**src/rtl/instr_mem_loader.sv**
```systemverilog
// Boot loader: parses a framed byte stream and writes the program image
// into the instruction RAM write port, holding the core until it checks.
//
// Ports:
//   clk, rst    system clock, async active-high reset
//   s_valid     byte valid from the source
//   s_data      byte from the source
//   s_ready     loader accepts a byte (1 in every state after reset)
//   mem_we      one-cycle word write strobe
//   mem_addr    word address of the write
//   mem_wdata   assembled instruction word
//   core_hold   1 = core held in reset
//   load_done   image loaded with a good checksum (sticky)
//   load_err    frame error (sticky)
//
// Frame: SYNC, LEN lo, LEN hi, LEN x 4 data bytes (LE), CSUM.
// ADDR_W must be at most 15 so the word count fits the 16-bit LEN field.
module instr_mem_loader #(
    parameter int          ADDR_W    = 10,
    parameter logic [7:0]  SYNC_BYTE = 8'hA5
) (
    input  logic              clk,
    input  logic              rst,
    input  logic              s_valid,
    input  logic [7:0]        s_data,
    output logic              s_ready,
    output logic              mem_we,
    output logic [ADDR_W-1:0] mem_addr,
    output logic [31:0]       mem_wdata,
    output logic              core_hold,
    output logic              load_done,
    output logic              load_err
);

    typedef enum logic [2:0] {
        S_IDLE,
        S_LEN0,
        S_LEN1,
        S_DATA,
        S_CSUM,
        S_DONE,
        S_ERR
    } state_t;

    localparam logic [16:0] LEN_MAX = 17'd1 << ADDR_W;

    state_t            state_q, state_d;
    logic [7:0]        sum_q, sum_d;
    logic [7:0]        len_lo_q, len_lo_d;
    logic [ADDR_W:0]   len_q, len_d;
    logic [1:0]        lane_q, lane_d;
    logic [ADDR_W:0]   wcnt_q, wcnt_d;
    logic [23:0]       asm_q, asm_d;
    logic              we_q, we_d;
    logic [ADDR_W-1:0] addr_q, addr_d;
    logic [31:0]       wdata_q, wdata_d;
    logic              hold_q, hold_d;
    logic              done_q, done_d;
    logic              err_q, err_d;
    logic              rdy_q;

    logic              accept;
    logic [15:0]       len_full;
    logic [ADDR_W:0]   wcnt_inc;
    logic [7:0]        sum_add;

    assign accept   = s_valid & rdy_q;
    assign len_full = {s_data, len_lo_q};
    assign wcnt_inc = wcnt_q + {{ADDR_W{1'b0}}, 1'b1};
    assign sum_add  = sum_q + s_data;

    always_comb begin
        state_d  = state_q;
        sum_d    = sum_q;
        len_lo_d = len_lo_q;
        len_d    = len_q;
        lane_d   = lane_q;
        wcnt_d   = wcnt_q;
        asm_d    = asm_q;
        we_d     = 1'b0;
        addr_d   = addr_q;
        wdata_d  = wdata_q;
        hold_d   = hold_q;
        done_d   = done_q;
        err_d    = err_q;
        if (accept) begin
            unique case (state_q)
                S_IDLE, S_DONE, S_ERR: begin
                    // SYNC restarts a load from any resting state
                    if (s_data == SYNC_BYTE) begin
                        state_d = S_LEN0;
                        sum_d   = 8'd0;
                        lane_d  = 2'd0;
                        wcnt_d  = '0;
                        hold_d  = 1'b1;
                        done_d  = 1'b0;
                        err_d   = 1'b0;
                    end
                end
                S_LEN0: begin
                    len_lo_d = s_data;
                    sum_d    = sum_add;
                    state_d  = S_LEN1;
                end
                S_LEN1: begin
                    sum_d = sum_add;
                    len_d = len_full[ADDR_W:0];
                    if ({1'b0, len_full} > LEN_MAX) begin
                        state_d = S_ERR;
                        err_d   = 1'b1;
                    end else if (len_full == 16'd0) begin
                        state_d = S_CSUM;
                    end else begin
                        state_d = S_DATA;
                    end
                end
                S_DATA: begin
                    sum_d  = sum_add;
                    lane_d = lane_q + 2'd1;
                    unique case (lane_q)
                        2'd0: asm_d[7:0]   = s_data;
                        2'd1: asm_d[15:8]  = s_data;
                        2'd2: asm_d[23:16] = s_data;
                        default: begin
                            // last lane: word goes out next cycle
                            we_d    = 1'b1;
                            addr_d  = wcnt_q[ADDR_W-1:0];
                            wdata_d = {s_data, asm_q};
                            wcnt_d  = wcnt_inc;
                            if (wcnt_inc == len_q) begin
                                state_d = S_CSUM;
                            end
                        end
                    endcase
                end
                S_CSUM: begin
                    if (s_data == sum_q) begin
                        state_d = S_DONE;
                        hold_d  = 1'b0;
                        done_d  = 1'b1;
                    end else begin
                        state_d = S_ERR;
                        err_d   = 1'b1;
                    end
                end
                default: state_d = S_IDLE;
            endcase
        end
    end

    always_ff @(posedge clk or posedge rst) begin
        if (rst) begin
            state_q  <= S_IDLE;
            sum_q    <= 8'd0;
            len_lo_q <= 8'd0;
            len_q    <= '0;
            lane_q   <= 2'd0;
            wcnt_q   <= '0;
            asm_q    <= 24'd0;
            we_q     <= 1'b0;
            addr_q   <= '0;
            wdata_q  <= 32'd0;
            hold_q   <= 1'b1;
            done_q   <= 1'b0;
            err_q    <= 1'b0;
            rdy_q    <= 1'b0;
        end else begin
            state_q  <= state_d;
            sum_q    <= sum_d;
            len_lo_q <= len_lo_d;
            len_q    <= len_d;
            lane_q   <= lane_d;
            wcnt_q   <= wcnt_d;
            asm_q    <= asm_d;
            we_q     <= we_d;
            addr_q   <= addr_d;
            wdata_q  <= wdata_d;
            hold_q   <= hold_d;
            done_q   <= done_d;
            err_q    <= err_d;
            rdy_q    <= 1'b1;
        end
    end

    assign s_ready   = rdy_q;
    assign mem_we    = we_q;
    assign mem_addr  = addr_q;
    assign mem_wdata = wdata_q;
    assign core_hold = hold_q;
    assign load_done = done_q;
    assign load_err  = err_q;

endmodule

```
**config.mk**
```make
export PLATFORM = ihp-sg13g2
export DESIGN_NAME = instr_mem_loader
export DESIGN_NICKNAME = d
export VERILOG_FILES = /design/src/rtl/instr_mem_loader.sv
export SDC_FILE = /design/constraint.sdc
export NUM_CORES = 1
export LEC_CHECK = 0
export ABC_AREA = 1
export BUFFER_PORTS_ARGS = -buffer_cell sg13g2_buf_2
export CELL_PAD_IN_SITES_DETAIL_PLACEMENT = 2
export CELL_PAD_IN_SITES_GLOBAL_PLACEMENT = 2
export CORE_MARGIN = 17
export CORE_UTILIZATION = 40
export DETAILED_ROUTE_END_ITERATION = 6
export GPL_ROUTABILITY_DRIVEN = 0
export PLACE_DENSITY = 0.83
export SYNTH_ARGS = -nofsm -noshare
export SYNTH_HDL_FRONTEND = slang
export SYNTH_SLANG_ARGS = --single-unit
```
**constraint.sdc**
```tcl
create_clock -name clk -period 2.8 [get_ports clk]
set_input_delay 0.28 -clock clk [delete_from_list [all_inputs] [get_ports clk]]
set_output_delay 0.28 -clock clk [all_outputs]
set_load 0.02 [all_outputs]
```
==> results of run 1 <==
-- cells in the mapped netlist, drive strengths merged --
cell / count / area (µm²)
and2: 1 / 9.07
nand2b: 2 / 18.1
a21o: 1 / 12.7
nand3b: 3 / 38.1
nand3: 20 / 181
nor2: 38 / 276
buf: 25 / 330
mux2: 31 / 562
nor4: 4 / 43.5
tiehi: 1 / 7.26
nand2: 119 / 882
dfrbpq: 114 / 5580
inv: 45 / 250
nor2b: 2 / 18.1
a21oi: 26 / 241
xnor2: 10 / 145
o21ai: 63 / 572
xor2: 8 / 116
nand4: 7 / 76.2
nor3: 7 / 78.0
-- state kept, by name, summed over array words and instances, names as in the netlist, 3 cells and up --
name       count
wcnt_q        11
len_lo_q       8
mem_wdata     32
mem_addr      10
asm_q         24
state_q        3
len_q         11
sum_q          8
-- how the worst max path moves through the flow --
stage | from | end | slack, ns
floorplan | rst | asm_q[0] | 0.36
global placement | s_data[0] | mem_wdata[5] | 0.57
detailed placement | s_data[0] | mem_wdata[6] | 0.46
CTS | state_q[0] | mem_wdata[14] | 0.49
global route | state_q[0] | mem_addr[2] | 0.31
finish | state_q[0] | mem_wdata[14] | 0.52
-- kinds of logic after synthesis --
group	share of synthesized area, %
compound gates	8.74
mux	5.96
flops	59.1
buf+inv	6.15
xor+xnor	2.77
simple gates	17.2
other cells	0.0769
-- cell type report --
class / count / area, µm²
multi-input combinational: 342 / 3270
fill: 1415 / 11600
clock buffer: 49 / 1500
inverter: 45 / 250
timing repair buffer: 99 / 827
tie: 1 / 7.26
clock inverter: 14 / 76.2
sequential: 114 / 5580
-- critical path, stage by stage (launching register included) --
cell,delay [ns]
sg13g2_dfrbpq_1,0.21
sg13g2_inv_1,0.11
sg13g2_a21oi_1,0.09
sg13g2_o21ai_1,0.10
sg13g2_nand2_2,0.11
sg13g2_inv_1,0.07
sg13g2_nand2_1,0.06
sg13g2_nand2_2,0.08
sg13g2_a21oi_1,0.15
sg13g2_inv_1,0.07
sg13g2_a21oi_2,0.10
sg13g2_inv_1,0.11
sg13g2_nor2_1,0.30
sg13g2_buf_2,0.23
sg13g2_buf_2,0.18
sg13g2_mux2_1,0.20
-- per-stage QoR --
stage          setup WS (ns)  utilization [%]  std cells  hold WS (ns)  total power, mW
2_1_floorplan          0.357                -        527         0.268             3.40
3_3_place_gp           0.569             42.9        601         0.278             3.58
3_5_place_dp           0.460             42.9        601         0.284             3.65
4_1_cts                0.488             49.8        664         0.211             6.11
5_1_grt                0.312             49.8        664         0.239             6.31
6_report               0.523             49.8        664         0.231             6.10
-- routing by layer --
layer,wire length [µm],vias up,GRT usage (%)
Metal3,9040,81,12.3
Metal4,645,0,0.189
Metal1,-,2081,-
Metal2,13700,2112,25.1
Metal5,0,-,0
-- power by group through the flow --
| stage | sequential [mW] | combinational [mW] | clock [mW] |
|---|---|---|---|
| finish | 2.89 | 0.791 | 2.42 |
| global route | 2.91 | 0.882 | 2.52 |
| CTS | 2.88 | 0.798 | 2.43 |
| detailed placement | 2.89 | 0.757 | 0 |
| global placement | 2.87 | 0.711 | 0 |
| floorplan | 2.89 | 0.517 | 0 |
==> impl_metrics.sql, run 1 <==
INSERT INTO impl_metrics (metric_group, metric, value, unit) VALUES
('outcome', 'run_status', 'finished, violations left', ''),
('outcome', 'violations', 'max-fanout violations', ''),
('clocking', 'htree_num_levels', '5', ''),
('critical_path', 'worst-path-max-fanout', '8', ''),
('critical_path', 'cp-end-kind', 'flop', ''),
('yosys', 'mappedNetlistNets', '538', ''),
('routing', 'detailedRoute.firstIterationViolations', '243', ''),
('timing', 'finalCritPeriodShare', '81.3', '%'),
('routing', 'vias', '4274', ''),
('power_and_ir_drop', 'power-per-cell-area', '529', 'nW/µm²'),
('clocking', 'post-cts-setup-buffers', '0', ''),
('critical_path', 'reg2reg_path_depth', '15', ''),
('yosys', 'synth_seq_cells', '114', ''),
('critical_path', 'critical_path.reg2reg.endpoint', 'mem_wdata[14]', ''),
('power_and_ir_drop', 'power.static_leakage', '793', 'nW'),
('timing', 'finalSetupTns', '0', 'ns'),
('clocking', 'tritoncts', 'done', ''),
('grt', 'grt_pass1_vias', '4614', ''),
('timing', 'hold_viol', '0', ''),
('critical_path', 'critPathKind', 'reg -> reg', ''),
('timing', 'final.min_clock_period', '2.28', 'ns'),
('critical_path', 'rr_startpoint', 'state_q[0]', ''),
('finish', 'syn2layout_area_growth', '22.0', '%'),
('min_path', 'min_from', 's_data[0]', ''),
('yosys', 'synth_area', '9440', 'µm²'),
('routing', 'vias_per_cell', '6.44', ''),
('place', 'io_buffer_count', '57', ''),
('routing', 'drtPass1Iterations', '4', ''),
('routing', 'final_antenna_violating_net_count', '0', ''),
('clocking', 'clock_latency', '0.38', 'ns'),
('routing', 'remaining_drc_errors', '0', ''),
('power_and_ir_drop', 'ir_drop', '21.0', 'mV'),
('run', 'max-cap-violations', '0', ''),
('die', 'taps', '0', ''),
('timing', 'skew', '0.0249', 'ns'),
('yosys', 'synth_cells', '527', ''),
('timing', 'max-slew-margin-rel', '84.1', '%'),
('clocking', 'clockRootBuffer', 'sg13g2_buf_8', ''),
('die', 'design.die.area', '35200', 'µm²'),
('critical_path', 'required', '3.05', 'ns'),
('timing', 'setup-violations-final', '0', ''),
('critical_path', 'startpoint_type', 'flop', ''),
('yosys', 'syn_avg_cell_area', '17.9', 'µm²'),
('yosys', 'yosys.cell_types.count', '28', ''),
('clocking', 'max-clock-path-buffers', '3', ''),
('yosys', 'yosys_warnings', '1', ''),
('finish', 'layout-drive-gt1-share', '18.1', '%'),
('timing', 'setup_repair_after_global_routing_missed_its_margin', 'false', ''),
('clocking', 'cts_resized', '0', ''),
('die', 'io_pins', '58', ''),
('timing', 'max_freq', '439', 'MHz'),
('grt', 'grt_remaining_overflow', '0', ''),
('place', 'placed_cell_area', '9940', 'µm²'),
('power_and_ir_drop', 'p_sw_share', '23.0', '%'),
('critical_path', 'reg2reg_setup_slack', '0.52', 'ns'),
('power_and_ir_drop', 'p_clk_share', '39.7', '%'),
('die', 'row_count', '40', ''),
('clocking', 'clk_pin_slew', '0.02', 'ns'),
('grt', 'global_route_wire_length_before_repair', '35800', 'µm'),
('power_and_ir_drop', 'power.sequential.fraction', '47.3', '%'),
('timing', 'drv_fanout', '1', ''),
('finish', 'layout.cells.most_common_list', '114 x sg13g2_nand2_1, 114 x sg13g2_dfrbpq_1, 63 x sg13g2_o21ai_1, 60 x sg13g2_buf_2, 56 x sg13g2_inv_1', ''),
('finish', 'diodes', '0', ''),
('grt', 'global_route.usage.total', '9.00', '%'),
('timing', 'max_slew.worst_pin.slew', '0.398', 'ns'),
('power_and_ir_drop', 'p_sw', '1.40', 'mW'),
('place', 'post-dp-hpwl', '14600', 'µm'),
('critical_path', 'crit_arrival', '2.52', 'ns'),
('clocking', 'hold_buffers', '0', ''),
('die', 'start_util', '40.8', '%'),
('yosys', 'synth.yosys.seq_area_share', '59.1', '%');
No activity file was read; power rests on OpenSTA's default activity.
==> run 2, diff against run 1 <==
--- a/config.mk
+++ b/config.mk
@@ -5,15 +5,15 @@
 export SDC_FILE = /design/constraint.sdc
 export NUM_CORES = 1
 export LEC_CHECK = 0
-export ABC_AREA = 1
+export ABC_AREA = 0
 export BUFFER_PORTS_ARGS = -buffer_cell sg13g2_buf_2
 export CELL_PAD_IN_SITES_DETAIL_PLACEMENT = 2
 export CELL_PAD_IN_SITES_GLOBAL_PLACEMENT = 2
 export CORE_MARGIN = 17
-export CORE_UTILIZATION = 40
+export CORE_UTILIZATION = 37
 export DETAILED_ROUTE_END_ITERATION = 6
 export GPL_ROUTABILITY_DRIVEN = 0
-export PLACE_DENSITY = 0.83
+export PLACE_DENSITY = 0.78
 export SYNTH_ARGS = -nofsm -noshare
 export SYNTH_HDL_FRONTEND = slang
 export SYNTH_SLANG_ARGS = --single-unit
==> constraint.sdc (replaced) <==
create_clock -name clk -period 1.9 [get_ports clk]
set_input_delay 0.19 -clock clk [delete_from_list [all_inputs] [get_ports clk]]
set_output_delay 0.19 -clock clk [all_outputs]
set_load 0.02 [all_outputs]
==> impl_metrics.sql, run 2 <==
INSERT INTO impl_metrics (metric_group, metric, value, unit) VALUES
('clocking', 'tritoncts', 'done', ''),
('power_and_ir_drop', 'finalPower', '8.95', 'mW'),
('routing', 'vias_per_cell', '6.43', ''),
('critical_path', 'slowest_delay', '0.27', 'ns'),
('min_path', 'hp-class', 'in -> reg', ''),
('yosys', 'synth_area_leaders', 'sg13g2_dfrbpq_1 55%, sg13g2_mux2_1 15%, sg13g2_o21ai_1 4.4%', ''),
('clocking', 'hold_buffers', '0', ''),
('finish', 'fin_util', '45.8', '%'),
('yosys', 'mappedNetlistNets', '534', ''),
('yosys', 'yosys.cell_types.count', '34', ''),
('clocking', 'clk_pin_slew', '0.02', 'ns'),
('outcome', 'run_status', 'finished, violations left', ''),
('routing', 'metal3_wire_len', '9590', 'µm'),
('yosys', 'synth-main-ff-cell', 'sg13g2_dfrbpq_1', ''),
('critical_path', 'required', '2.14', 'ns'),
('critical_path', 'critical_path.slowest_cell', 'sg13g2_dfrbpq_1', ''),
('timing', 'max_freq', '601', 'MHz'),
('yosys', 'yosys_warnings', '1', ''),
('yosys', 'synth_largest_type_area_fraction', '54.7', '%'),
('routing', 'wl_metal2', '13400', 'µm'),
('yosys', 'post_synth_mux_area_share', '14.9', '%'),
('yosys', 'synthXorXnorAreaFrac', '3.27', '%'),
('timing', 'setup-violations-final', '0', ''),
('critical_path', 'cp-end-kind', 'flop', ''),
('die', 'die-height', '200', 'µm'),
('timing', 'hold_viol', '0', ''),
('routing', 'wl_metal4', '83', 'µm'),
('clocking', 'cts_num_sinks', '114', ''),
('timing', 'final.min_clock_period', '1.66', 'ns'),
('yosys', 'synth.yosys.seq_area_share', '54.7', '%'),
('die', 'core', '26900', 'µm²'),
('run', 'max-cap-violations', '0', ''),
('clocking', 'cts-buffers-inserted', '49', ''),
('critical_path', 'crit_arrival', '1.90', 'ns'),
('timing', 'setup_slack', '0.237', 'ns'),
('timing', 'drv_fanout', '1', ''),
('critical_path', 'critPathBufInv', '1', ''),
('critical_path', 'worst-path-max-fanout', '6', ''),
('finish', 'final_cells', '659', ''),
('min_path', 'min_from', 's_data[3]', ''),
('die', 'taps', '0', ''),
('power_and_ir_drop', 'ir_drop', '16.2', 'mV'),
('critical_path', 'critPathKind', 'reg -> reg', ''),
('finish', 'total_number_of_nets_in_the_final_design', '658', ''),
('routing', 'detail_route.wl_per_cell', '35.0', 'µm'),
('clocking', 'max-clock-path-buffers', '3', ''),
('place', 'post-dp-hpwl', '16300', 'µm'),
('place', 'io_buffer_count', '57', ''),
('grt', 'initial_antenna_violation_count', '0', ''),
('critical_path', 'critical_path.cell_chain', 'nand3_1, buf_1, nor3_2, and3_1, xnor2_1, nand4_1, nand3b_1, nor2b_1', ''),
('critical_path', 'rr_startpoint', 'wcnt_q[4]', ''),
('finish', 'largest_register_ffs', '32', ''),
('place', 'dpl_worst_slack', '0.150', 'ns'),
('yosys', 'synth_area', '10200', 'µm²'),
('yosys', 'synth_cells', '523', ''),
('grt', 'global_route_wire_length_before_repair', '35500', 'µm'),
('critical_path', 'startpoint_type', 'flop', ''),
('critical_path', 'kind_of_cell_adding_the_most_delay_to_the_critical_path', 'simple AND/OR/NAND/NOR gates', ''),
('timing', 'skew', '0.00906', 'ns'),
('yosys', 'synthMostInstantiatedCell', 'sg13g2_dfrbpq_1', ''),
('die', 'die_width', '200', 'µm'),
('timing', 'max_slew.worst_pin.slew', '0.512', 'ns'),
('finish', 'finish.instance_area', '12300', 'µm²'),
('yosys', 'synth_seq_cells', '114', ''),
('power_and_ir_drop', 'power.static_leakage', '988', 'nW'),
('finish', 'layout-drive-gt1-share', '17.6', '%'),
('routing', 'remaining_drc_errors', '0', ''),
('finish', 'mostFrequentLayoutCell', 'sg13g2_dfrbpq_1', ''),
('timing', 'fin_hold_ws', '0.0833', 'ns'),
('outcome', 'violations', 'max-fanout violations', ''),
('grt', 'grt_max_degree', '17', ''),
('yosys', 'post-synth-top-area-cell', 'sg13g2_dfrbpq_1', ''),
('timing', 'finalCritPeriodShare', '87.5', '%'),
('yosys', 'combinational_family_with_the_most_area_after_synthesis', 'multiplexers', ''),
('die', 'start_util', '38.0', '%'),
('finish', 'syn2layout_area_growth', '20.7', '%'),
('timing', 'finalSetupTns', '0', 'ns'),
('finish', 'layout.cells.most_common_list', '114 x sg13g2_dfrbpq_1, 83 x sg13g2_mux2_1, 57 x sg13g2_buf_2, 57 x sg13g2_buf_1, 49 x sg13g2_o21ai_1', ''),
('place', 'placed_cell_area', '10800', 'µm²'),
('grt', 'grt_remaining_overflow', '0', ''),
('die', 'row_count', '43', ''),
('clocking', 'clock_latency', '0.37', 'ns'),
('timing', 'setup_repair_after_global_routing_missed_its_margin', 'false', ''),
('yosys', 'syn_avg_cell_area', '19.5', 'µm²'),
('clocking', 'htree_num_levels', '5', ''),
('grt', 'global_route.usage.total', '7.88', '%'),
('timing', 'max-slew-margin-rel', '79.6', '%'),
('die', 'design.die.area', '40100', 'µm²'),
('critical_path', 'setup.worst_path.start', 'wcnt_q[4]', ''),
('clocking', 'cts_resized', '0', ''),
('yosys', 'synthSimpleGateAreaFrac', '13.8', '%'),
('finish', 'diodes', '0', ''),
('yosys', 'synthesized_area_fraction_occupied_by_ao_oa_aoi_and_oai_cells', '8.36', '%'),
('clocking', 'post-cts-setup-buffers', '0', ''),
('routing', 'final_antenna_violating_net_count', '0', ''),
('yosys', 'synth_commonest_cells', '114 x sg13g2_dfrbpq_1, 83 x sg13g2_mux2_1, 49 x sg13g2_o21ai_1', ''),
('routing', 'route.final.wire_length', '23000', 'µm'),
('clocking', 'clockRootBuffer', 'sg13g2_buf_8', ''),
('place', 'dpl.cell_count', '596', ''),
('routing', 'detailedRoute.firstIterationViolations', '171', ''),
('die', 'io_pins', '58', ''),
('grt', 'grt_pass1_vias', '4751', ''),
('routing', 'vias', '4235', ''),
('timing', 'slew_violations', '0', ''),
('power_and_ir_drop', 'power-per-cell-area', '725', 'nW/µm²'),
('routing', 'drtPass1Iterations', '4', '');
==> run 2: report_power, final <==
part	total (mW)	switching, mW	internal (mW)
combinational	1.22	0.649	0.573
clock	3.52	1.01	2.51
sequential	4.21	0.297	3.91
==> run 2: area by class of cell <==
type,count,area [µm²]
Clock buffer,49,1500
Tie cell,1,7.26
Multi-Input combinational cell,352,4130
Sequential cell,114,5580
Clock inverter,14,76.2
Inverter,13,72.6
Timing Repair Buffer,116,960
Fill cell,1645,14600
==> run 2: worst paths after layout <==
kind                                    end  slack (ns)  cells past startpoint
worst max-delay path             state_q[2]        0.24                      8
worst min-delay path            len_lo_q[3]        0.08                      2
worst max register to register   state_q[2]        0.24                      8
worst min register to register  mem_addr[8]        0.28                      2
max in group asynchronous       mem_addr[0]        1.19                      5
min in group asynchronous          asm_q[9]        0.09                      2
==> run 2: cells by family after synthesis <==
group / after synthesis
other: 1
AO/OA/AOI/OAI: 86
multiplexers: 84
buffers and inverters: 56
XOR/XNOR: 23
flip-flops: 114
AND/OR/NAND/NOR: 159
==> run 2: routing by layer <==
| layer | GRT usage [%] | vias up | part of all wire (%) |
|---|---|---|---|
| Metal5 | 0 | - | 0 |
| Metal2 | 20.6 | 2042 | 58 |
| Metal3 | 11.9 | 19 | 42 |
| Metal1 | - | 2174 | - |
| Metal4 | 0 | 0 | 0.36 |
==> run 3, diff against run 2 <==
--- a/config.mk
+++ b/config.mk
@@ -10,10 +10,13 @@
 export CELL_PAD_IN_SITES_DETAIL_PLACEMENT = 2
 export CELL_PAD_IN_SITES_GLOBAL_PLACEMENT = 2
 export CORE_MARGIN = 17
-export CORE_UTILIZATION = 37
+export CORE_UTILIZATION = 38
+export CTS_BUF_LIST = sg13g2_buf_8
 export DETAILED_ROUTE_END_ITERATION = 6
 export GPL_ROUTABILITY_DRIVEN = 0
-export PLACE_DENSITY = 0.78
+export GPL_TIMING_DRIVEN = 1
+export PLACE_DENSITY = 0.8
 export SYNTH_ARGS = -nofsm -noshare
 export SYNTH_HDL_FRONTEND = slang
 export SYNTH_SLANG_ARGS = --single-unit
+export TNS_END_PERCENT = 1
==> impl_metrics.sql, run 3 (same netlist as run 2, synthesis figures left out) <==
INSERT INTO impl_metrics (metric_group, metric, value, unit) VALUES
('clocking', 'cts-buffers-inserted', '49', ''),
('timing', 'max_slew.worst_pin.slew', '0.502', 'ns'),
('critical_path', 'required', '2.06', 'ns'),
('die', 'start_util', '39.3', '%'),
('power_and_ir_drop', 'power-per-cell-area', '686', 'nW/µm²'),
('outcome', 'run_status', 'finished, violations left', ''),
('grt', 'global_route_wire_length_before_repair', '35400', 'µm'),
('finish', 'layout-drive-gt1-share', '18.3', '%'),
('place', 'dpl.cell_count', '590', ''),
('clocking', 'clockRootBuffer', 'sg13g2_buf_8', ''),
('finish', 'final_cells', '655', ''),
('finish', 'largest_register_ffs', '32', ''),
('timing', 'hold_viol', '0', ''),
('timing', 'max_freq', '622', 'MHz'),
('clocking', 'cts_num_sinks', '114', ''),
('finish', 'mostFrequentLayoutCell', 'sg13g2_dfrbpq_1', ''),
('routing', 'final_antenna_violating_net_count', '0', ''),
('timing', 'drv_fanout', '1', ''),
('critical_path', 'critical_path.slowest_cell', 'sg13g2_o21ai_1', ''),
('place', 'post-dp-hpwl', '16200', 'µm'),
('min_path', 'min_delay_worst_endpoint', 'sum_q[0]', ''),
('finish', 'finish.instance_area', '12000', 'µm²'),
('critical_path', 'kind_of_cell_adding_the_most_delay_to_the_critical_path', 'compound AO/OA/AOI/OAI gates', ''),
('finish', 'layout.filler_cells', '1591', ''),
('min_path', 'min_from', 's_data[0]', ''),
('die', 'io_pins', '58', ''),
('critical_path', 'slowest_delay', '0.41', 'ns'),
('routing', 'detail_route.wl_per_cell', '34.7', 'µm'),
('power_and_ir_drop', 'ir_drop', '6.60', 'mV'),
('routing', 'route.final.wire_length', '22700', 'µm'),
('timing', 'skew', '0.0122', 'ns'),
('critical_path', 'worst-path-max-fanout', '7', ''),
('clocking', 'max-clock-path-buffers', '3', ''),
('place', 'io_buffer_count', '57', ''),
('grt', 'grt_pass1_vias', '4739', ''),
('outcome', 'violations', 'max-fanout violations', ''),
('critical_path', 'critical_path.reg2reg.endpoint', 'wcnt_q[2]', ''),
('timing', 'setup-violations-final', '0', ''),
('die', 'taps', '0', ''),
('timing', 'setup_slack', '0.293', 'ns'),
('routing', 'remaining_drc_errors', '0', ''),
('timing', 'finalCritPeriodShare', '84.6', '%'),
('min_path', 'hp-class', 'in -> reg', ''),
('finish', 'layout.area.seq', '5580', 'µm²'),
('clocking', 'tritoncts', 'done', ''),
('grt', 'initial_antenna_violation_count', '0', ''),
('critical_path', 'critical_path.most_common_cell', 'sg13g2_o21ai_1', ''),
('critical_path', 'startpoint_type', 'flop', ''),
('routing', 'vias', '4279', ''),
('timing', 'final.min_clock_period', '1.61', 'ns'),
('die', 'design.die.area', '39200', 'µm²'),
('critical_path', 'reg2reg_path_depth', '8', ''),
('clocking', 'clk_pin_slew', '0.02', 'ns'),
('finish', 'multi_input_area', '4140', 'µm²'),
('grt', 'grt_remaining_overflow', '0', ''),
('place', 'placed_cell_area', '10700', 'µm²'),
('die', 'die_width', '198', 'µm'),
('timing', 'slew_violations', '0', ''),
('clocking', 'htree_num_levels', '5', ''),
('place', 'dpl_worst_slack', '0.0797', 'ns'),
('routing', 'vias_per_cell', '6.53', ''),
('critical_path', 'reg2reg_setup_slack', '0.29', 'ns'),
('run', 'max-cap-violations', '0', ''),
('timing', 'setup_repair_after_global_routing_missed_its_margin', 'false', ''),
('finish', 'total_number_of_nets_in_the_final_design', '654', ''),
('critical_path', 'rr_startpoint', 'state_q[1]', ''),
('die', 'die-height', '198', 'µm'),
('routing', 'drtPass1Iterations', '4', ''),
('critical_path', 'critical_path.cell_chain', 'buf_1, nor2_2, inv_1, a21oi_1, o21ai_1, buf_1, o21ai_1, o21ai_1', ''),
('finish', 'diodes', '0', ''),
('power_and_ir_drop', 'power.static_leakage', '943', 'nW'),
('min_path', 'hold_path_depth', '3', ''),
('routing', 'detailedRoute.firstIterationViolations', '232', ''),
('critical_path', 'critPathBufInv', '3', ''),
('critical_path', 'cp-end-kind', 'flop', ''),
('power_and_ir_drop', 'finalPower', '8.21', 'mW'),
('die', 'row_count', '42', ''),
('timing', 'finalSetupTns', '0', 'ns'),
('grt', 'grt_max_degree', '17', ''),
('critical_path', 'critPathKind', 'reg -> reg', ''),
('clocking', 'clock_latency', '0.30', 'ns'),
('finish', 'syn2layout_area_growth', '17.1', '%'),
('critical_path', 'crit_arrival', '1.77', 'ns'),
('die', 'core', '26000', 'µm²'),
('critical_path', 'setup.worst_path.start', 'state_q[1]', ''),
('timing', 'max-slew-margin-rel', '80.0', '%'),
('finish', 'layout.cells.most_common_list', '114 x sg13g2_dfrbpq_1, 83 x sg13g2_mux2_1, 61 x sg13g2_buf_2, 50 x sg13g2_buf_1', ''),
('grt', 'global_route.usage.total', '7.92', '%');
-- run 3: worst max-delay path by stage --
stage                     cells past startpoint  slack, ns    endpoint
after global routing                          8       0.04   wcnt_q[4]
after detailed placement                      7       0.08  state_q[0]
after CTS                                     7       0.06  state_q[2]
final                                         8       0.29   wcnt_q[2]
after global placement                        7       0.14  state_q[2]
after floorplan                               1       0.50    asm_q[0]
-- run 3: repair_timing --
action,in CTS,in global routing
setup buffers,0,2
setup endpoints to repair,0,3
endpoints found under the hold margin,0,0
gates resized for setup,0,1
hold buffers,0,0
-- run 3: metrics by stage --
| stage | util (%) | hold slack (ns) |
|---|---|---|
| floorplan | - | 0.273 |
| global placement | 41.2 | 0.274 |
| detailed placement | 41.2 | 0.278 |
| CTS | 45.9 | 0.114 |
| global route | 46.1 | 0.108 |
| finish | 46.1 | 0.127 |
-- run 3: metal layers --
layer | vias to the layer above | wire length, µm | share of wire [%] | track usage [%]
Metal5 | - | 0 | 0 | 0
Metal4 | 0 | 405 | 1.8 | 0.124
Metal3 | 52 | 9320 | 41 | 11.7
Metal2 | 2068 | 13000 | 57 | 20.9
Metal1 | 2159 | - | - | -
-- run 3: tightest hold or removal path: cells and delay by family --
family	cells	cell delay, ns
simple gates	1	0.05
buf+inv	1	0.10
compound gates	1	0.05
-- run 3: power breakdown --
part           switching (mW)  internal, mW
sequential              0.281          3.91
clock                   0.909          1.90
combinational           0.643         0.569
-- run 3: layout make-up --
type                            instances  area share, %
Sequential cell                       114           46.7
Multi-Input combinational cell        352           34.6
Clock buffer                           49           9.66
Timing Repair Buffer                  112           7.78
Clock inverter                         14          0.637
Inverter                               13          0.606
Tie cell                                1         0.0606
